File: config.mk
export PLATFORM = ihp-sg13g2
export DESIGN_NAME = rnn_seq_ctrl_flat
export DESIGN_NICKNAME = d
export VERILOG_FILES = /design/src/rtl/rnn_pkg.sv /design/src/rtl/rnn_seq_ctrl_if.sv /design/src/rtl/rnn_poll_timer.sv /design/src/rtl/rnn_seq_ctrl.sv /design/src/flat_wrapper.sv
export SDC_FILE = /design/constraint.sdc
export NUM_CORES = 1
export LEC_CHECK = 0
export ABC_AREA = 1
export BUFFER_PORTS_ARGS = -buffer_cell sg13g2_buf_2
export CAP_MARGIN = 20
export CORE_UTILIZATION = 50
export CTS_CLUSTER_SIZE = 6
export DETAILED_ROUTE_END_ITERATION = 10
export PLACE_DENSITY = 0.82
export SLEW_MARGIN = 10
export SYNTH_ARGS = -nofsm -noshare
export SYNTH_HDL_FRONTEND = slang
export SYNTH_SLANG_ARGS = --single-unit
File: constraint.sdc
create_clock -name clk -period 2.1 [get_ports clk]
set_input_delay 0.42 -clock clk [delete_from_list [all_inputs] [get_ports clk]]
set_output_delay 0.42 -clock clk [all_outputs]
set_load 0.01 [all_outputs]
File: src/rtl/rnn_pkg.sv
// Shared constants and state encoding for the rnn sequencer: core register map,
// status/result bit positions and the sequencer state type.
package rnn_pkg;

  localparam logic [2:0] RNN_ADDR_START = 3'd0;
  localparam logic [2:0] RNN_ADDR_EMB   = 3'd1;
  localparam logic [2:0] RNN_ADDR_W     = 3'd2;
  localparam logic [2:0] RNN_ADDR_R     = 3'd3;
  localparam logic [2:0] RNN_ADDR_RB    = 3'd4;
  localparam logic [2:0] RNN_ADDR_D     = 3'd5;
  localparam logic [2:0] RNN_ADDR_DB    = 3'd6;
  localparam logic [2:0] RNN_ADDR_DENSE = 3'd7;

  localparam int STATUS_IDLE_BIT = 0;
  localparam int RES_VALID_BIT   = 31;

  typedef enum logic [3:0] {
    S_IDLE,
    S_FETCH,
    S_WR_EMB,
    S_KICK,
    S_POLL,
    S_CHK,
    S_WAIT_CHAR,
    S_DENSE,
    S_RPOLL,
    S_RCHK,
    S_OUT,
    S_ERR
  } seq_state_t;

  // Weight/bias/dense loads belong to the host; the sequencer never touches them.
  function automatic logic is_host_addr(input logic [2:0] a);
    return a inside {RNN_ADDR_W, RNN_ADDR_R, RNN_ADDR_RB, RNN_ADDR_D, RNN_ADDR_DB};
  endfunction

endpackage

File: src/rtl/rnn_seq_ctrl_if.sv
// Bundle of the sequencer's character stream, embedding RAM port, core bus and
// result handshake. master = sequencer side, slave = environment side.
interface rnn_seq_ctrl_if #(
  parameter int CHAR_W  = 8,
  parameter int EMB_DIM = 4
);
  localparam int EMB_AW = CHAR_W + $clog2(EMB_DIM);

  logic              char_valid;
  logic              char_ready;
  logic [CHAR_W-1:0] char_idx;
  logic              char_last;

  logic              emb_rd;
  logic [EMB_AW-1:0] emb_addr;
  logic [15:0]       emb_rdata;

  logic              rnn_read;
  logic              rnn_write;
  logic [2:0]        rnn_addr;
  logic [31:0]       rnn_wdata;
  logic [31:0]       rnn_rdata;

  logic              res_valid;
  logic              res_ready;
  logic [15:0]       res_data;

  modport master (
    input  char_valid, char_idx, char_last, emb_rdata, rnn_rdata, res_ready,
    output char_ready, emb_rd, emb_addr, rnn_read, rnn_write, rnn_addr, rnn_wdata,
           res_valid, res_data
  );

  modport slave (
    output char_valid, char_idx, char_last, emb_rdata, rnn_rdata, res_ready,
    input  char_ready, emb_rd, emb_addr, rnn_read, rnn_write, rnn_addr, rnn_wdata,
           res_valid, res_data
  );

endinterface

File: src/rtl/rnn_poll_timer.sv
// Counts unsuccessful status polls; expire_o flags that the next increment would
// reach POLL_MAX, so the caller can give up instead of polling again.
module rnn_poll_timer #(
  parameter int POLL_MAX = 1024
) (
  input  logic clk,
  input  logic rst_n,
  input  logic clr_i,
  input  logic inc_i,
  output logic expire_o
);
  localparam int CNT_W = $clog2(POLL_MAX + 1);

  logic [CNT_W-1:0] cnt_q, cnt_d;

  always_comb begin
    cnt_d = cnt_q;
    if (clr_i)      cnt_d = '0;
    else if (inc_i) cnt_d = cnt_q + 1'b1;
  end

  always_ff @(posedge clk or negedge rst_n) begin
    if (!rst_n) cnt_q <= '0;
    else        cnt_q <= cnt_d;
  end

  assign expire_o = (cnt_q == CNT_W'(POLL_MAX - 1));

endmodule

File: src/rtl/rnn_seq_ctrl.sv
// Bus-master sequencer: streams character embeddings into the rnn core, runs one
// recurrent step per character, then fires the dense layer and returns its result.
module rnn_seq_ctrl
  import rnn_pkg::*;
#(
  parameter int CHAR_W   = 8,
  parameter int EMB_DIM  = 4,
  parameter int POLL_MAX = 1024
) (
  input  logic                 clk,
  input  logic                 rst_n,
  input  logic                 abort,
  rnn_seq_ctrl_if.master       bus,
  output logic                 busy,
  output logic                 err,
  output logic [15:0]          seq_len
);
  localparam int WORD_W = $clog2(EMB_DIM);

  seq_state_t        state_q, state_d;
  logic [CHAR_W-1:0] idx_q, idx_d;
  logic              last_q, last_d;
  logic [WORD_W-1:0] word_q, word_d;
  logic [15:0]       seq_len_q, seq_len_d;
  logic [15:0]       res_q, res_d;
  logic              err_q, err_d;
  logic              rdy_q, rdy_d;

  logic tmr_clr, tmr_inc, tmr_expire;
  logic char_hs, status_idle, res_vld;
  logic unused_rdata;

  assign char_hs      = bus.char_valid & rdy_q;
  assign status_idle  = bus.rnn_rdata[STATUS_IDLE_BIT];
  assign res_vld      = bus.rnn_rdata[RES_VALID_BIT];
  assign unused_rdata = &{1'b0, bus.rnn_rdata[30:16]};

  rnn_poll_timer #(.POLL_MAX(POLL_MAX)) u_timer (
    .clk      (clk),
    .rst_n    (rst_n),
    .clr_i    (tmr_clr),
    .inc_i    (tmr_inc),
    .expire_o (tmr_expire)
  );

  always_comb begin
    state_d   = state_q;
    idx_d     = idx_q;
    last_d    = last_q;
    word_d    = word_q;
    seq_len_d = seq_len_q;
    res_d     = res_q;
    err_d     = err_q;
    tmr_clr   = 1'b0;
    tmr_inc   = 1'b0;

    if (abort) begin
      state_d = S_IDLE;
      err_d   = 1'b0;
    end else begin
      unique case (state_q)
        S_IDLE: if (char_hs) begin
          idx_d     = bus.char_idx;
          last_d    = bus.char_last;
          word_d    = '0;
          seq_len_d = '0;
          err_d     = 1'b0;
          state_d   = S_FETCH;
        end
        S_FETCH:  state_d = S_WR_EMB;
        S_WR_EMB: begin
          if (word_q == WORD_W'(EMB_DIM - 1)) begin
            state_d = S_KICK;
          end else begin
            word_d  = word_q + 1'b1;
            state_d = S_FETCH;
          end
        end
        S_KICK: begin
          tmr_clr = 1'b1;
          state_d = S_POLL;
        end
        S_POLL: state_d = S_CHK;
        S_CHK: begin
          if (status_idle) begin
            if (seq_len_q != 16'hFFFF) seq_len_d = seq_len_q + 16'd1;
            state_d = last_q ? S_DENSE : S_WAIT_CHAR;
          end else if (tmr_expire) begin
            state_d = S_ERR;
          end else begin
            tmr_inc = 1'b1;
            state_d = S_POLL;
          end
        end
        // Mid-sequence characters keep seq_len and err running.
        S_WAIT_CHAR: if (char_hs) begin
          idx_d   = bus.char_idx;
          last_d  = bus.char_last;
          word_d  = '0;
          state_d = S_FETCH;
        end
        S_DENSE: begin
          tmr_clr = 1'b1;
          state_d = S_RPOLL;
        end
        S_RPOLL: state_d = S_RCHK;
        S_RCHK: begin
          if (res_vld) begin
            res_d   = bus.rnn_rdata[15:0];
            state_d = S_OUT;
          end else if (tmr_expire) begin
            state_d = S_ERR;
          end else begin
            tmr_inc = 1'b1;
            state_d = S_RPOLL;
          end
        end
        S_OUT: if (bus.res_ready) state_d = S_IDLE;
        S_ERR: begin
          err_d   = 1'b1;
          state_d = S_IDLE;
        end
        default: state_d = S_IDLE;
      endcase
    end

    // char_ready is registered so it stays low while reset is held.
    rdy_d = (state_d == S_IDLE) || (state_d == S_WAIT_CHAR);
  end

  always_ff @(posedge clk or negedge rst_n) begin
    if (!rst_n) begin
      state_q   <= S_IDLE;
      idx_q     <= '0;
      last_q    <= 1'b0;
      word_q    <= '0;
      seq_len_q <= '0;
      res_q     <= '0;
      err_q     <= 1'b0;
      rdy_q     <= 1'b0;
    end else begin
      state_q   <= state_d;
      idx_q     <= idx_d;
      last_q    <= last_d;
      word_q    <= word_d;
      seq_len_q <= seq_len_d;
      res_q     <= res_d;
      err_q     <= err_d;
      rdy_q     <= rdy_d;
    end
  end

  // Bus outputs decode straight from the state so each strobe lives one state.
  always_comb begin
    bus.rnn_addr = RNN_ADDR_START;
    unique case (state_q)
      S_WR_EMB:        bus.rnn_addr = RNN_ADDR_EMB;
      S_DENSE, S_RPOLL: bus.rnn_addr = RNN_ADDR_DENSE;
      default:         bus.rnn_addr = RNN_ADDR_START;
    endcase
  end

  assign bus.char_ready = rdy_q;
  assign bus.emb_rd     = (state_q == S_FETCH);
  assign bus.emb_addr   = {idx_q, word_q};
  assign bus.rnn_write  = (state_q == S_WR_EMB) || (state_q == S_KICK) || (state_q == S_DENSE);
  assign bus.rnn_read   = (state_q == S_POLL) || (state_q == S_RPOLL);
  assign bus.rnn_wdata  = (state_q == S_WR_EMB) ? {16'(word_q), bus.emb_rdata} : 32'd0;
  assign bus.res_valid  = (state_q == S_OUT);
  assign bus.res_data   = res_q;

  assign busy    = (state_q != S_IDLE);
  assign err     = err_q;
  assign seq_len = seq_len_q;

  always_ff @(posedge clk) begin
    if (rst_n) begin
      assert (!(bus.rnn_read && bus.rnn_write));
      if (bus.rnn_write) assert (!is_host_addr(bus.rnn_addr));
    end
  end

endmodule

File: src/flat_wrapper.sv
// flat-port wrapper written by rule: the top's interface ports become plain ports
module rnn_seq_ctrl_flat import rnn_pkg::*;
#(
  parameter int CHAR_W   = 8,
  parameter int EMB_DIM  = 4,
  parameter int POLL_MAX = 1024
)
  (clk, rst_n, abort, busy, err, seq_len, bus_char_valid, bus_char_idx, bus_char_last, bus_emb_rdata, bus_rnn_rdata, bus_res_ready, bus_char_ready, bus_emb_rd, bus_emb_addr, bus_rnn_read, bus_rnn_write, bus_rnn_addr, bus_rnn_wdata, bus_res_valid, bus_res_data);
  rnn_seq_ctrl_if #(.CHAR_W(CHAR_W), .EMB_DIM(EMB_DIM)) bus_i ();
  input  logic clk;
  input  logic rst_n;
  input  logic abort;
  output logic busy;
  output logic err;
  output logic [15:0] seq_len;
  input wire logic [$bits(bus_i.char_valid)-1:0] bus_char_valid;
  input wire logic [$bits(bus_i.char_idx)-1:0] bus_char_idx;
  input wire logic [$bits(bus_i.char_last)-1:0] bus_char_last;
  input wire logic [$bits(bus_i.emb_rdata)-1:0] bus_emb_rdata;
  input wire logic [$bits(bus_i.rnn_rdata)-1:0] bus_rnn_rdata;
  input wire logic [$bits(bus_i.res_ready)-1:0] bus_res_ready;
  output wire logic [$bits(bus_i.char_ready)-1:0] bus_char_ready;
  output wire logic [$bits(bus_i.emb_rd)-1:0] bus_emb_rd;
  output wire logic [$bits(bus_i.emb_addr)-1:0] bus_emb_addr;
  output wire logic [$bits(bus_i.rnn_read)-1:0] bus_rnn_read;
  output wire logic [$bits(bus_i.rnn_write)-1:0] bus_rnn_write;
  output wire logic [$bits(bus_i.rnn_addr)-1:0] bus_rnn_addr;
  output wire logic [$bits(bus_i.rnn_wdata)-1:0] bus_rnn_wdata;
  output wire logic [$bits(bus_i.res_valid)-1:0] bus_res_valid;
  output wire logic [$bits(bus_i.res_data)-1:0] bus_res_data;
  assign bus_i.char_valid = bus_char_valid;
  assign bus_i.char_idx = bus_char_idx;
  assign bus_i.char_last = bus_char_last;
  assign bus_i.emb_rdata = bus_emb_rdata;
  assign bus_i.rnn_rdata = bus_rnn_rdata;
  assign bus_i.res_ready = bus_res_ready;
  assign bus_char_ready = bus_i.char_ready;
  assign bus_emb_rd = bus_i.emb_rd;
  assign bus_emb_addr = bus_i.emb_addr;
  assign bus_rnn_read = bus_i.rnn_read;
  assign bus_rnn_write = bus_i.rnn_write;
  assign bus_rnn_addr = bus_i.rnn_addr;
  assign bus_rnn_wdata = bus_i.rnn_wdata;
  assign bus_res_valid = bus_i.res_valid;
  assign bus_res_data = bus_i.res_data;
  rnn_seq_ctrl #(.CHAR_W(CHAR_W), .EMB_DIM(EMB_DIM), .POLL_MAX(POLL_MAX)) u_core (.clk(clk), .rst_n(rst_n), .abort(abort), .bus(bus_i), .busy(busy), .err(err), .seq_len(seq_len));
endmodule
### Word level (Yosys, flattened, before mapping)

Cells that the tools add are included.

* output and inout bits: 84
* bits of input ports: 62
* word-level logic and storage cells: 85
* register bits: 60

* add/sub/neg operators: 3
* reductions and logical operators: 19
* bitwise logic cells: 2
* equal/unequal tests: 21
* mux-type cells: 31

Operator list (number)
* two-way mux 16 bit: 3
* case mux 4 bit (10 select lines): 1
* case mux 16 bit (2 select lines): 1
* two-way mux 4 bit: 6
* two-way mux 11 bit: 2
* equality test 4 x 3 -> 1 bit, second input constant: 5
* two-way mux 18 bit: 1
* adder 16 x 1 -> 16 bit, second input constant: 1
* equality test 4 bit, second input constant: 4
* inequality test 16 bit, second input constant: 1
* adder 11 x 1 -> 11 bit, second input constant: 1
* equality test 11 x 10 -> 1 bit, second input constant: 1
* two-way mux 1 bit: 9
* equality test 4 x 2 -> 1 bit, second input constant: 2
* zero test 4 bit: 2
* two-way mux 2 bit: 4
* inequality test 2 x 1 -> 1 bit, second input constant: 3
* case mux 3 bit (2 select lines): 1
* AND reduction 3 bit: 2
* nonzero test 2 bit: 3
* OR reduction 2 bit: 3
* AND reduction 5 bit: 1
* equality test 4 x 1 -> 1 bit, second input constant: 1
* logical OR 1 bit: 4
* 12 further kinds: 14

### Longest topological paths before layout

Gate-level depths: netlist of run 1.

* depth after elaboration: 7
* gate-level depth with buffers: 14
* depth with buffers taken out: 14

### Hierarchy

A second synthesis of run 1 with hierarchy kept.

* cell total of the unflattened synthesis: 374
* area total of the unflattened synthesis: 5775.2 um2

By module, submodules not included
* rnn_seq_ctrl: cells an instance 311, area each 4817.2 um2, times used 1, sequential area each 2400.5 um2
* rnn_poll_timer: cells an instance 63, area each 958.0 um2, times used 1, sequential area each 538.9 um2

### Worst setup path before layout of run 1

No wires, ideal clock.

* kind: register to register
* start: register u_core.seq_len_q[0], in the netlist u_core.seq_len[0]
* end: register u_core.seq_len_q[0], in the netlist u_core.seq_len[0]
* stages on the path, launching flop included: 14
* arrival: 1.577 ns
* required time: 1.981 ns
* setup slack: 0.404 ns
* setup time: 0.119 ns
* clock period less this slack: 1.696 ns
* buffers on the path: 1
* cells stage by stage: dfrbpq_1 nand2_2 nor3_2 nand4_1 nor3_2 nand4_1 nor3_2 nand3_1 nand2_1 nand2_2 nand2_2 buf_8 nand2_2 nand2_2

* word-level cells in the longest chain between the ends: 4
* elaborated cells on any way between the ends: 7
* those cells by class: 1 x add/sub; 2 x eq/ne; 3 x mux; 1 x reduce/logical

RTL lines
* from (decl): line rnn_seq_ctrl.sv:24 `logic [15:0] seq_len_q, seq_len_d;`
* from (signal assigned): line rnn_seq_ctrl.sv:146 `seq_len_q <= seq_len_d;`
* adder 16 x 1 -> 16 bit: line rnn_seq_ctrl.sv:86 `if (seq_len_q != 16'hFFFF) seq_len_d = seq_len_q + 16'd1;`
* two-way mux 16 bit: line rnn_seq_ctrl.sv:86
* two-way mux 16 bit: line rnn_seq_ctrl.sv:85 `if (status_idle) begin`
* case mux 16 bit (2 select lines): line rnn_seq_ctrl.sv:61 `unique case (state_q)`

Several ways; a longest one is shown, not always the timed one. The select of a mux whose other input is x is not followed.
A chain may end at the register's enable or synchronous reset.

### Worst setup path after layout of run 1

* start: register u_core.state_q[2]
* end: output bus_rnn_wdata[13]

* word-level cells in the longest chain between the ends: 2

RTL lines
* from (decl): line rnn_seq_ctrl.sv:20 `seq_state_t state_q, state_d;`
* from (signal assigned): line rnn_seq_ctrl.sv:142 `state_q <= state_d;`
* equality test 4 x 2 -> 1 bit: line rnn_seq_ctrl.sv:168 `assign bus.rnn_wdata = (state_q == S_WR_EMB) ? {16'(word_q), bus.emb_rdata} : 32'd0;`
* two-way mux 18 bit: line rnn_seq_ctrl.sv:168
* to (decl): line flat_wrapper.sv:28 `output wire logic [$bits(bus_i.rnn_wdata)-1:0] bus_rnn_wdata;`

Every way passes these cells.

==> impl_metrics.env, run 1 <==
export IMPL_clockBufferDepth=2
export IMPL_setup_viol=0
export IMPL_synth_warnings=1
export IMPL_worstHoldPathCells=2
export IMPL_rsz0062_at_grt="false"
export IMPL_post_route_util_pct=65.98
export IMPL_start_kind="register"
export IMPL_ys_types=26
export IMPL_n_antenna_cell=0
export IMPL_yosys_area_top_type="dfrbpq_1"
export IMPL_rrSetupSlack_ns=0.25
export IMPL_place_hpwl_mm=10.38
export IMPL_finalNonFillerCells=547
export IMPL_drv_fanout=1
export IMPL_worst_pin_slew_ns=0.2880
export IMPL_place_area_um2=7051
export IMPL_crit_type="reg2out"
export IMPL_status="finished, violations left"
export IMPL_clk_pin_slew_ns=0.03
export IMPL_numClockSinks=60
export IMPL_initial_core_util_pct=51.47
export IMPL_fillers=574
export IMPL_setup_slack_ns=0.2171
export IMPL_cts_tree="built"
export IMPL_wl_metal3_mm=5.697
export IMPL_r2r_cells=15
export IMPL_fp_dieArea_um2=20510
export IMPL_endpoint_kind="primary output"
export IMPL_synth_cells=384
export IMPL_finalInstanceArea_um2=7508
export IMPL_crit_arrival_ns=1.46
export IMPL_drt_wirelength_per_cell_um=23.35
export IMPL_seq_area_frac_synth_pct=50.19
export IMPL_leakagePower_uw=0.2900
export IMPL_nWellTaps=0
export IMPL_slew_headroom_pct=88.52
export IMPL_core_area_um2=11380
export IMPL_die_x_um=143.2
export IMPL_first_pass_iters=4
export IMPL_post_place_cells=521
export IMPL_peakVddDrop_uv=6509
export IMPL_grt_pass1_vias=3034
export IMPL_synthFlopType="dfrbpq_1"
export IMPL_grt_remaining_overflow=0
export IMPL_hp_class="in2reg"
export IMPL_h_tree_depth=4
export IMPL_synth_top_area_share_pct=50.19
export IMPL_drc=0
export IMPL_synth_area_leaders="dfrbpq_1, mux2_1, nor2_1, nand2_1, nand2_2"
export IMPL_via_per_inst=5.397
export IMPL_synth_area_um2=5857
export IMPL_ios=146
export IMPL_crit_required_ns=1.68
export IMPL_wl_metal2_mm=6.649
export IMPL_antenna_found_initial=0
export IMPL_io_buffers=116
export IMPL_place_congestion=0.6224
export IMPL_clk_latency_ns=0.32
export IMPL_synth_seq_cells=60
export IMPL_max_freq_mhz=531.1
export IMPL_period_minus_slack_ns=1.883
export IMPL_grt_pass1_wl_mm=19.70
export IMPL_slew_violations=0
export IMPL_ant_nets=0
export IMPL_worstPathMaxFanout=8
export IMPL_die_height_um=143.2
export IMPL_grt_max_degree=17
export IMPL_nets=607
export IMPL_synth_area_per_cell_um2=15.25
export IMPL_wirelength_mm=12.77
export IMPL_rows=28
export IMPL_top_layer="Metal4"
export IMPL_wl_metal4_um=423
export IMPL_maxCapViolations=0
export IMPL_violations="fanout limit"
export IMPL_syn_to_final_growth_pct=28.19
export IMPL_pre_cts_ws_ns=0.2235
export IMPL_drive_gt1_share_pct=30.53
export IMPL_clockRootBuffer="buf_4"
export IMPL_track_usage_pct=8.575
export IMPL_fin_skew_ns=0.002748
export IMPL_hold_viol_final=0
export IMPL_min_period_over_period_pct=89.66
export IMPL_drt_initial_drc_count=227
export IMPL_cts_buffers=17
export IMPL_vias=2952
export IMPL_timing_setup_tns_ns=0
export IMPL_power_density_nw_per_um2=435.6
[sequential cells by signal, indices dropped and copies added (netlist names)]
| signal | count |
|---|---|
| u_core.bus.char_ready | 1 |
| u_core.bus.res_data | 16 |
| u_core.err | 1 |
| u_core.idx_q | 8 |
| u_core.last_q | 1 |
| u_core.seq_len | 16 |
| u_core.state_q | 4 |
| u_core.u_timer.cnt_q | 11 |
| u_core.word_q | 2 |
[what timing repair did]
item / in CTS / in global routing
hold buffers: 0 / 0
setup endpoints to repair: 0 / 16
setup buffers: 0 / 5
resized for setup: 0 / 2
[report_power, final]
| group | switching [µW] | internal (µW) |
|---|---|---|
| sequential | 58.4 | 1750 |
| combinational | 309 | 250 |
| clock | 321 | 578 |
[cell usage after synthesis (2+ instances only)]
cell type,count
a21oi_1,21
a22oi_1,2
and2_1,3
and3_1,3
buf_1,23
dfrbpq_1,60
inv_1,42
inv_2,2
mux2_1,24
nand2_1,41
nand2_2,24
nand3_1,25
nand4_1,4
nor2_1,47
nor2b_1,21
nor3_1,22
nor3_2,3
nor4_1,2
o21ai_1,8
[cells in the final DEF (no fill, tap or decap), types with 20 or more instances in the layout]
cell type  instances
mux2_1            24
dfrbpq_1          60
a21oi_1           21
inv_1             46
nor2_1            47
nand2_2           24
nand2_1           41
buf_2            118
nor2b_1           20
nand3_1           25
buf_1             35
nor3_1            22
[cell type report]
type / count / area, µm² / area share (%)
Clock buffer: 17 / 391.9 / 5.220
Clock inverter: 4 / 21.77 / 0.2900
Inverter: 44 / 243.1 / 3.238
Multi-Input combinational cell: 254 / 2471 / 32.91
Sequential cell: 60 / 2939 / 39.15
Tie cell: 14 / 101.6 / 1.353
Timing Repair Buffer: 154 / 1339 / 17.83
[kinds of logic after synthesis]
family,Yosys count,synth area share (%)
AOI/OAI and AO/OA,33,5.327
xor gates and xnor gates,1,0.2478
buffers and inverters,69,7.559
DFF,60,50.19
muxes,24,7.435
other,1,0.1239
and+or+nand+nor,196,29.12
[routing by layer]
layer / track usage (%) / vias to the layer above
Metal1: - / 1592
Metal2: 20.99 / 1301
Metal3: 13.79 / 59
Metal4: 0.3634 / 0
Metal5: 0 / -
[through the flow]
stage               total power, µW  hold WS (ns)
floorplan                      2130        0.2617
CTS                            3288        0.2694
detailed placement             2382        0.2797
global route                   3414        0.2510
finish                         3270        0.2824
global placement               2360        0.2745
[path summary, 6_finish.rpt]
check	startpoint	to
worst max-delay path	u_core.state_q[2]$_DFF_PN0_	bus_rnn_wdata[13]
worst min-delay path	abort	u_core.state_q[2]$_DFF_PN0_
worst max register to register	u_core.u_timer.cnt_q[0]$_DFFE_PN0P_	u_core.u_timer.cnt_q[8]$_DFFE_PN0P_
worst min register to register	u_core.u_timer.cnt_q[1]$_DFFE_PN0P_	u_core.u_timer.cnt_q[1]$_DFFE_PN0P_
max in group asynchronous	rst_n	u_core.u_timer.cnt_q[9]$_DFFE_PN0P_
min in group asynchronous	rst_n	u_core.seq_len[10]$_DFFE_PN0P_
[worst max-delay path: stages (launching register included)]
cell and delay [ns]:
dfrbpq_1 0.20, nor2_1 0.17, nor2b_2 0.19, inv_1 0.08
buf_1 0.15, buf_1 0.16, nor2b_1 0.09, buf_2 0.11
Note: power is estimated with default switching activity, not from simulation.
==> run 2, diff against run 1 <==
- ABC_AREA: 1 -> default
- CORE_MARGIN: default -> 20
==> impl_metrics.env, run 2 <==
export IMPL_status="finished, violations left"
export IMPL_violations="fanout limit"
export IMPL_place_hpwl_mm=10.98
export IMPL_r2r_cells=7
export IMPL_min_period_over_period_pct=90.50
export IMPL_synth_top_area_share_pct=48.88
export IMPL_drt_initial_drc_count=217
export IMPL_synth_warnings=1
export IMPL_synth_area_leaders="dfrbpq_1, mux2_1, o21ai_1, and2_1, a21oi_1"
export IMPL_maxCapViolations=0
export IMPL_synth_area_um2=6013
export IMPL_numClockSinks=60
export IMPL_cts_tree="built"
export IMPL_antenna_found_initial=0
export IMPL_first_pass_iters=4
export IMPL_n_antenna_cell=0
export IMPL_synthFlopType="dfrbpq_1"
export IMPL_synth_area_per_cell_um2=16.25
export IMPL_period_minus_slack_ns=1.901
export IMPL_clk_pin_slew_ns=0.03
export IMPL_yosys_area_top_type="dfrbpq_1"
export IMPL_nets=578
export IMPL_place_congestion=0.5200
export IMPL_slew_headroom_pct=85.71
export IMPL_crit_required_ns=1.68
export IMPL_timing_setup_tns_ns=0
export IMPL_drc=0
export IMPL_grt_pass1_wl_mm=20.31
export IMPL_die_x_um=149.7
export IMPL_io_buffers=116
export IMPL_regArea_um2=2939
export IMPL_finalNonFillerCells=518
export IMPL_cts_hold_buf=0
export IMPL_die_height_um=149.7
export IMPL_fin_skew_ns=0.005646
export IMPL_rows=28
export IMPL_start_kind="register"
export IMPL_synth_seq_cells=60
export IMPL_rsz0062_at_grt="false"
export IMPL_setup_worst_path_start="u_core.state_q[0]$_DFF_PN0_"
export IMPL_fp_dieArea_um2=22400
export IMPL_setup_viol=0
export IMPL_critPathCapture="bus_rnn_wdata[16]"
export IMPL_grt_max_degree=17
export IMPL_cts_resized=0
export IMPL_initial_core_util_pct=51.91
export IMPL_h_tree_depth=4
export IMPL_ys_types=34
export IMPL_place_area_um2=7105
export IMPL_yosysMostFrequentCell="dfrbpq_1"
export IMPL_multi_input_area_um2=2713
export IMPL_max_freq_mhz=526.2
export IMPL_finalInstanceArea_um2=7519
export IMPL_drt_wirelength_per_cell_um=26.12
export IMPL_final_common_cell="buf_2"
export IMPL_core_area_um2=11580
export IMPL_track_usage_pct=8.123
export IMPL_worst_pin_slew_ns=0.3582
export IMPL_cts_buffers=17
export IMPL_clk_latency_ns=0.33
export IMPL_timing_rr_start="u_core.u_timer.cnt_q[0]$_DFFE_PN0P_"
export IMPL_via_per_inst=6.017
export IMPL_crit_arrival_ns=1.48
export IMPL_holdWs_ns=0.2672
export IMPL_grt_pass1_vias=2985
export IMPL_leakagePower_uw=0.3047
export IMPL_r2r_end="u_core.u_timer.cnt_q[9]$_DFFE_PN0P_"
export IMPL_power_density_nw_per_um2=394.8
export IMPL_grt_remaining_overflow=0
export IMPL_worstPathMaxFanout=8
export IMPL_clockRootBuffer="buf_4"
export IMPL_ys_top_cells_by_count="dfrbpq_1, o21ai_1, and2_1, nand2_1, mux2_1"
export IMPL_drv_fanout=1
export IMPL_wirelength_mm=13.53
export IMPL_cts_setup_buffers=0
export IMPL_clockBufferDepth=2
export IMPL_crit_type="reg2out"
export IMPL_seq_area_frac_synth_pct=48.88
export IMPL_vias=3117
export IMPL_hold_viol_final=0
export IMPL_endpoint_kind="primary output"
export IMPL_post_place_cells=497
export IMPL_ios=146
export IMPL_nWellTaps=0
export IMPL_final_cell_mix="buf_2, dfrbpq_1, o21ai_1, nand2_1, and2_1"
export IMPL_syn_to_final_growth_pct=25.05
export IMPL_slew_violations=0
export IMPL_rrSetupSlack_ns=0.40
export IMPL_drive_gt1_share_pct=27.41
export IMPL_hp_class="in2reg"
export IMPL_fillers=564
export IMPL_synth_cells=370
export IMPL_peakVddDrop_uv=10260
export IMPL_ant_nets=0
==> run 2: worst min path at each step <==
stage                                              start                                   end  slack (ns)  cells past startpoint
floorplan           u_core.u_timer.cnt_q[10]$_DFFE_PN0P_  u_core.u_timer.cnt_q[10]$_DFFE_PN0P_        0.25                      2
global placement    u_core.u_timer.cnt_q[10]$_DFFE_PN0P_  u_core.u_timer.cnt_q[10]$_DFFE_PN0P_        0.27                      2
detailed placement  u_core.u_timer.cnt_q[10]$_DFFE_PN0P_  u_core.u_timer.cnt_q[10]$_DFFE_PN0P_        0.27                      2
CTS                                                abort           u_core.state_q[1]$_DFF_PN0_        0.26                      2
global route                                       abort           u_core.state_q[1]$_DFF_PN0_        0.26                      2
finish                                             abort           u_core.state_q[1]$_DFF_PN0_        0.27                      2
==> run 2: logic make-up (layout without fill, tap and decap cells) <==
group           after synthesis  in the layout  synth area share (%)
buf+inv                      48            183                 5.884
compound gates               83             83                 13.18
mux                          25             25                 7.544
xor+xnor                      2              2                0.4828
simple gates                151            151                 23.90
other cells                   1             14                0.1207
flops                        60             60                 48.88
==> run 2: worst max-delay path: stages, from the launching register on <==
cell and delay (ns):
dfrbpq_1 0.20, buf_1 0.14, nor2b_1 0.22, and2_1 0.20
buf_1 0.16, and2_1 0.13, buf_2 0.09
==> run 2: area by class of cell <==
cell class | count | area share [%]
flip-flops and latches | 60 | 39.09
multi-input cells | 261 | 36.08
repair buffers | 143 | 16.60
clock buffers | 17 | 5.212
inverters | 19 | 1.375
tie cells | 14 | 1.351
clock inverters | 4 | 0.2896
==> run 2: report_power, final <==
group	switching [µW]	internal, µW	total, µW
combinational	177	164	341
sequential	43.9	1690	1730
clock	317	578	895
total	537	2430	2970
==> run 2: through the flow <==
stage,utilization (%),power (µW),setup slack (ns)
2_1_floorplan,-,1917,0.7635
3_3_place_gp,61.34,2079,0.4819
3_5_place_dp,61.34,2090,0.4285
4_1_cts,64.91,2984,0.2031
5_1_grt,64.91,3061,0.05765
6_report,64.91,2968,0.1994
==> run 2: metal layers <==
| layer | global-route usage, % | vias up | wire, µm |
|---|---|---|---|
| Metal4 | 0.02092 | 2 | 363 |
| Metal5 | 0 | - | 18 |
| Metal2 | 23.24 | 1412 | 7966 |
| Metal3 | 10.79 | 95 | 5179 |
| Metal1 | - | 1608 | - |
==> run 3, diff against run 2 <==
--- a/config.mk
+++ b/config.mk
@@ -7,9 +7,10 @@
 export LEC_CHECK = 0
-export BUFFER_PORTS_ARGS = -buffer_cell sg13g2_buf_2
 export CAP_MARGIN = 20
 export CORE_MARGIN = 20
-export CORE_UTILIZATION = 50
+export CORE_UTILIZATION = 60
+export CTS_BUF_LIST = sg13g2_buf_4 sg13g2_buf_8 sg13g2_buf_16
 export CTS_CLUSTER_SIZE = 6
 export DETAILED_ROUTE_END_ITERATION = 10
-export PLACE_DENSITY = 0.82
+export DONT_BUFFER_PORTS = 1
+export PLACE_DENSITY = 0.79
 export SLEW_MARGIN = 10
--- a/constraint.sdc
+++ b/constraint.sdc
@@ -3,2 +3,2 @@
 set_output_delay 0.42 -clock clk [all_outputs]
-set_load 0.01 [all_outputs]
+set_load 0.05 [all_outputs]
==> impl_metrics.env, run 3 (same netlist as run 2, synthesis figures left out) <==
export IMPL_nets=456
export IMPL_fin_skew_ns=0.006897
export IMPL_crit_required_ns=1.68
export IMPL_final_common_cell="dfrbpq_1"
export IMPL_pwr_share_seq_pct=50.8
export IMPL_min_period_over_period_pct=94.10
export IMPL_die_x_um=140.1
export IMPL_rows=25
export IMPL_h_tree_depth=4
export IMPL_drt_initial_drc_count=238
export IMPL_timing_setup_tns_ns=0
export IMPL_ios=146
export IMPL_wirelength_mm=12.98
export IMPL_final_cell_mix="dfrbpq_1, o21ai_1, nand2_1, mux2_1"
export IMPL_place_congestion=0.6038
export IMPL_cts_tree="built"
export IMPL_p_comb_share_pct=6.7
export IMPL_multi_input_area_um2=2734
export IMPL_regArea_um2=2939
export IMPL_grt_pass1_wl_mm=19.57
export IMPL_start_kind="register"
export IMPL_fp_dieArea_um2=19630
export IMPL_worst_pin_slew_ns=0.4185
export IMPL_grt_max_degree=61
export IMPL_crit_arrival_ns=1.56
export IMPL_p_int_uw=2941
export IMPL_slew_violations=0
export IMPL_worstPathMaxFanout=6
export IMPL_first_pass_iters=4
export IMPL_drt_wirelength_per_cell_um=32.78
export IMPL_rsz0062_at_grt="false"
export IMPL_place_hpwl_mm=9.859
export IMPL_p_switching_uw=788.1
export IMPL_r2r_cells=7
export IMPL_cts_buffers=17
export IMPL_holdWs_ns=0.03536
export IMPL_endpoint_kind="primary output"
export IMPL_drive_gt1_share_pct=8.838
export IMPL_period_minus_slack_ns=1.976
export IMPL_hold_viol_final=0
export IMPL_ant_nets=0
export IMPL_leakagePower_uw=0.2135
export IMPL_status="finished, violations left"
export IMPL_vias=2761
export IMPL_maxCapViolations=0
export IMPL_initial_core_util_pct=63.73
export IMPL_rrSetupSlack_ns=0.38
export IMPL_clk_pin_slew_ns=0.03
export IMPL_setup_worst_path_start="u_core.state_q[1]$_DFF_PN0_"
export IMPL_core_area_um2=9435
export IMPL_syn_to_final_growth_pct=12.98
export IMPL_numClockSinks=60
export IMPL_power_density_nw_per_um2=549.0
export IMPL_drv_fanout=1
export IMPL_setup_slack_ns=0.1240
export IMPL_io_buffers=0
export IMPL_swShare_pct=21.13
export IMPL_drc=0
export IMPL_max_freq_mhz=506.1
export IMPL_pre_cts_ws_ns=0.4184
export IMPL_fillers=412
export IMPL_p_clk_share_pct=42.5
export IMPL_antenna_found_initial=0
export IMPL_violations="fanout limit"
export IMPL_clockBufferDepth=2
export IMPL_r2r_end="u_core.u_timer.cnt_q[8]$_DFFE_PN0P_"
export IMPL_n_antenna_cell=0
export IMPL_setup_viol=0
export IMPL_slew_headroom_pct=83.31
export IMPL_grt_pass1_vias=2657
export IMPL_die_height_um=140.1
export IMPL_clockRootBuffer="buf_4"
export IMPL_nWellTaps=0
export IMPL_timing_rr_start="u_core.u_timer.cnt_q[0]$_DFFE_PN0P_"
export IMPL_via_per_inst=6.972
export IMPL_track_usage_pct=8.964
export IMPL_crit_type="reg2out"
export IMPL_critPathCapture="bus_rnn_addr[1]"
export IMPL_peakVddDrop_uv=5429
export IMPL_hp_class="in2reg"
export IMPL_cts_setup_buffers=0
export IMPL_clk_latency_ns=0.45
export IMPL_grt_remaining_overflow=0
[run 3: critical path, stage by stage (launching register included)]
cell and delay, ns:
dfrbpq_1 0.24, buf_1 0.17, nand2_1 0.12, nor2_1 0.13, a21o_1 0.11, buf_1 0.35
[run 3: worst min path at each step]
stage	slack, ns	from	endpoint	depth (start not counted)
global route	0.03	abort	u_core.state_q[1]$_DFF_PN0_	1
detailed placement	0.27	u_core.u_timer.cnt_q[10]$_DFFE_PN0P_	u_core.u_timer.cnt_q[10]$_DFFE_PN0P_	2
global placement	0.26	u_core.u_timer.cnt_q[10]$_DFFE_PN0P_	u_core.u_timer.cnt_q[10]$_DFFE_PN0P_	2
finish	0.04	abort	u_core.state_q[1]$_DFF_PN0_	1
CTS	0.04	abort	u_core.state_q[1]$_DFF_PN0_	1
floorplan	0.25	u_core.u_timer.cnt_q[10]$_DFFE_PN0P_	u_core.u_timer.cnt_q[10]$_DFFE_PN0P_	2
[run 3: final cells by class]
| class | count | share of cell area (%) |
|---|---|---|
| inverter | 19 | 1.522 |
| timing repair buffer | 21 | 2.244 |
| tie | 14 | 1.496 |
| sequential | 60 | 43.27 |
| multi-input combinational | 261 | 40.25 |
| clock buffer | 17 | 10.90 |
| clock inverter | 4 | 0.3205 |
[run 3: metrics by stage]
| step | instances | cell area (µm²) | util (%) | power, µW |
|---|---|---|---|---|
| 2_1_floorplan | 383 | 6107 | - | 2101 |
| 3_3_place_gp | 375 | 6009 | 63.69 | 2145 |
| 3_5_place_dp | 375 | 6009 | 63.69 | 2153 |
| 4_1_cts | 396 | 6771 | 71.77 | 3745 |
| 5_1_grt | 396 | 6793 | 72.00 | 3821 |
| 6_report | 396 | 6793 | 72.00 | 3729 |
[run 3: layer usage]
metal	up-vias	GRT usage [%]	routed length (µm)
Metal4	0	0	421
Metal3	79	12.47	5220
Metal2	1314	24.99	7337
Metal1	1368	-	-
Metal5	-	0	0
[run 3: repair_timing]
item | in CTS | in global routing
resized for setup | 0 | 9
setup endpoints to repair | 0 | 16
endpoints found under the hold margin | 0 | 0
hold buffers | 0 | 0
[run 3: power groups by stage]
stage,Clock [µW],Sequential (µW),Combinational [µW]
2_1_floorplan,0,1880,217
3_3_place_gp,0,1910,235
3_5_place_dp,0,1910,240
4_1_cts,1600,1900,245
5_1_grt,1640,1910,270
6_report,1580,1900,249
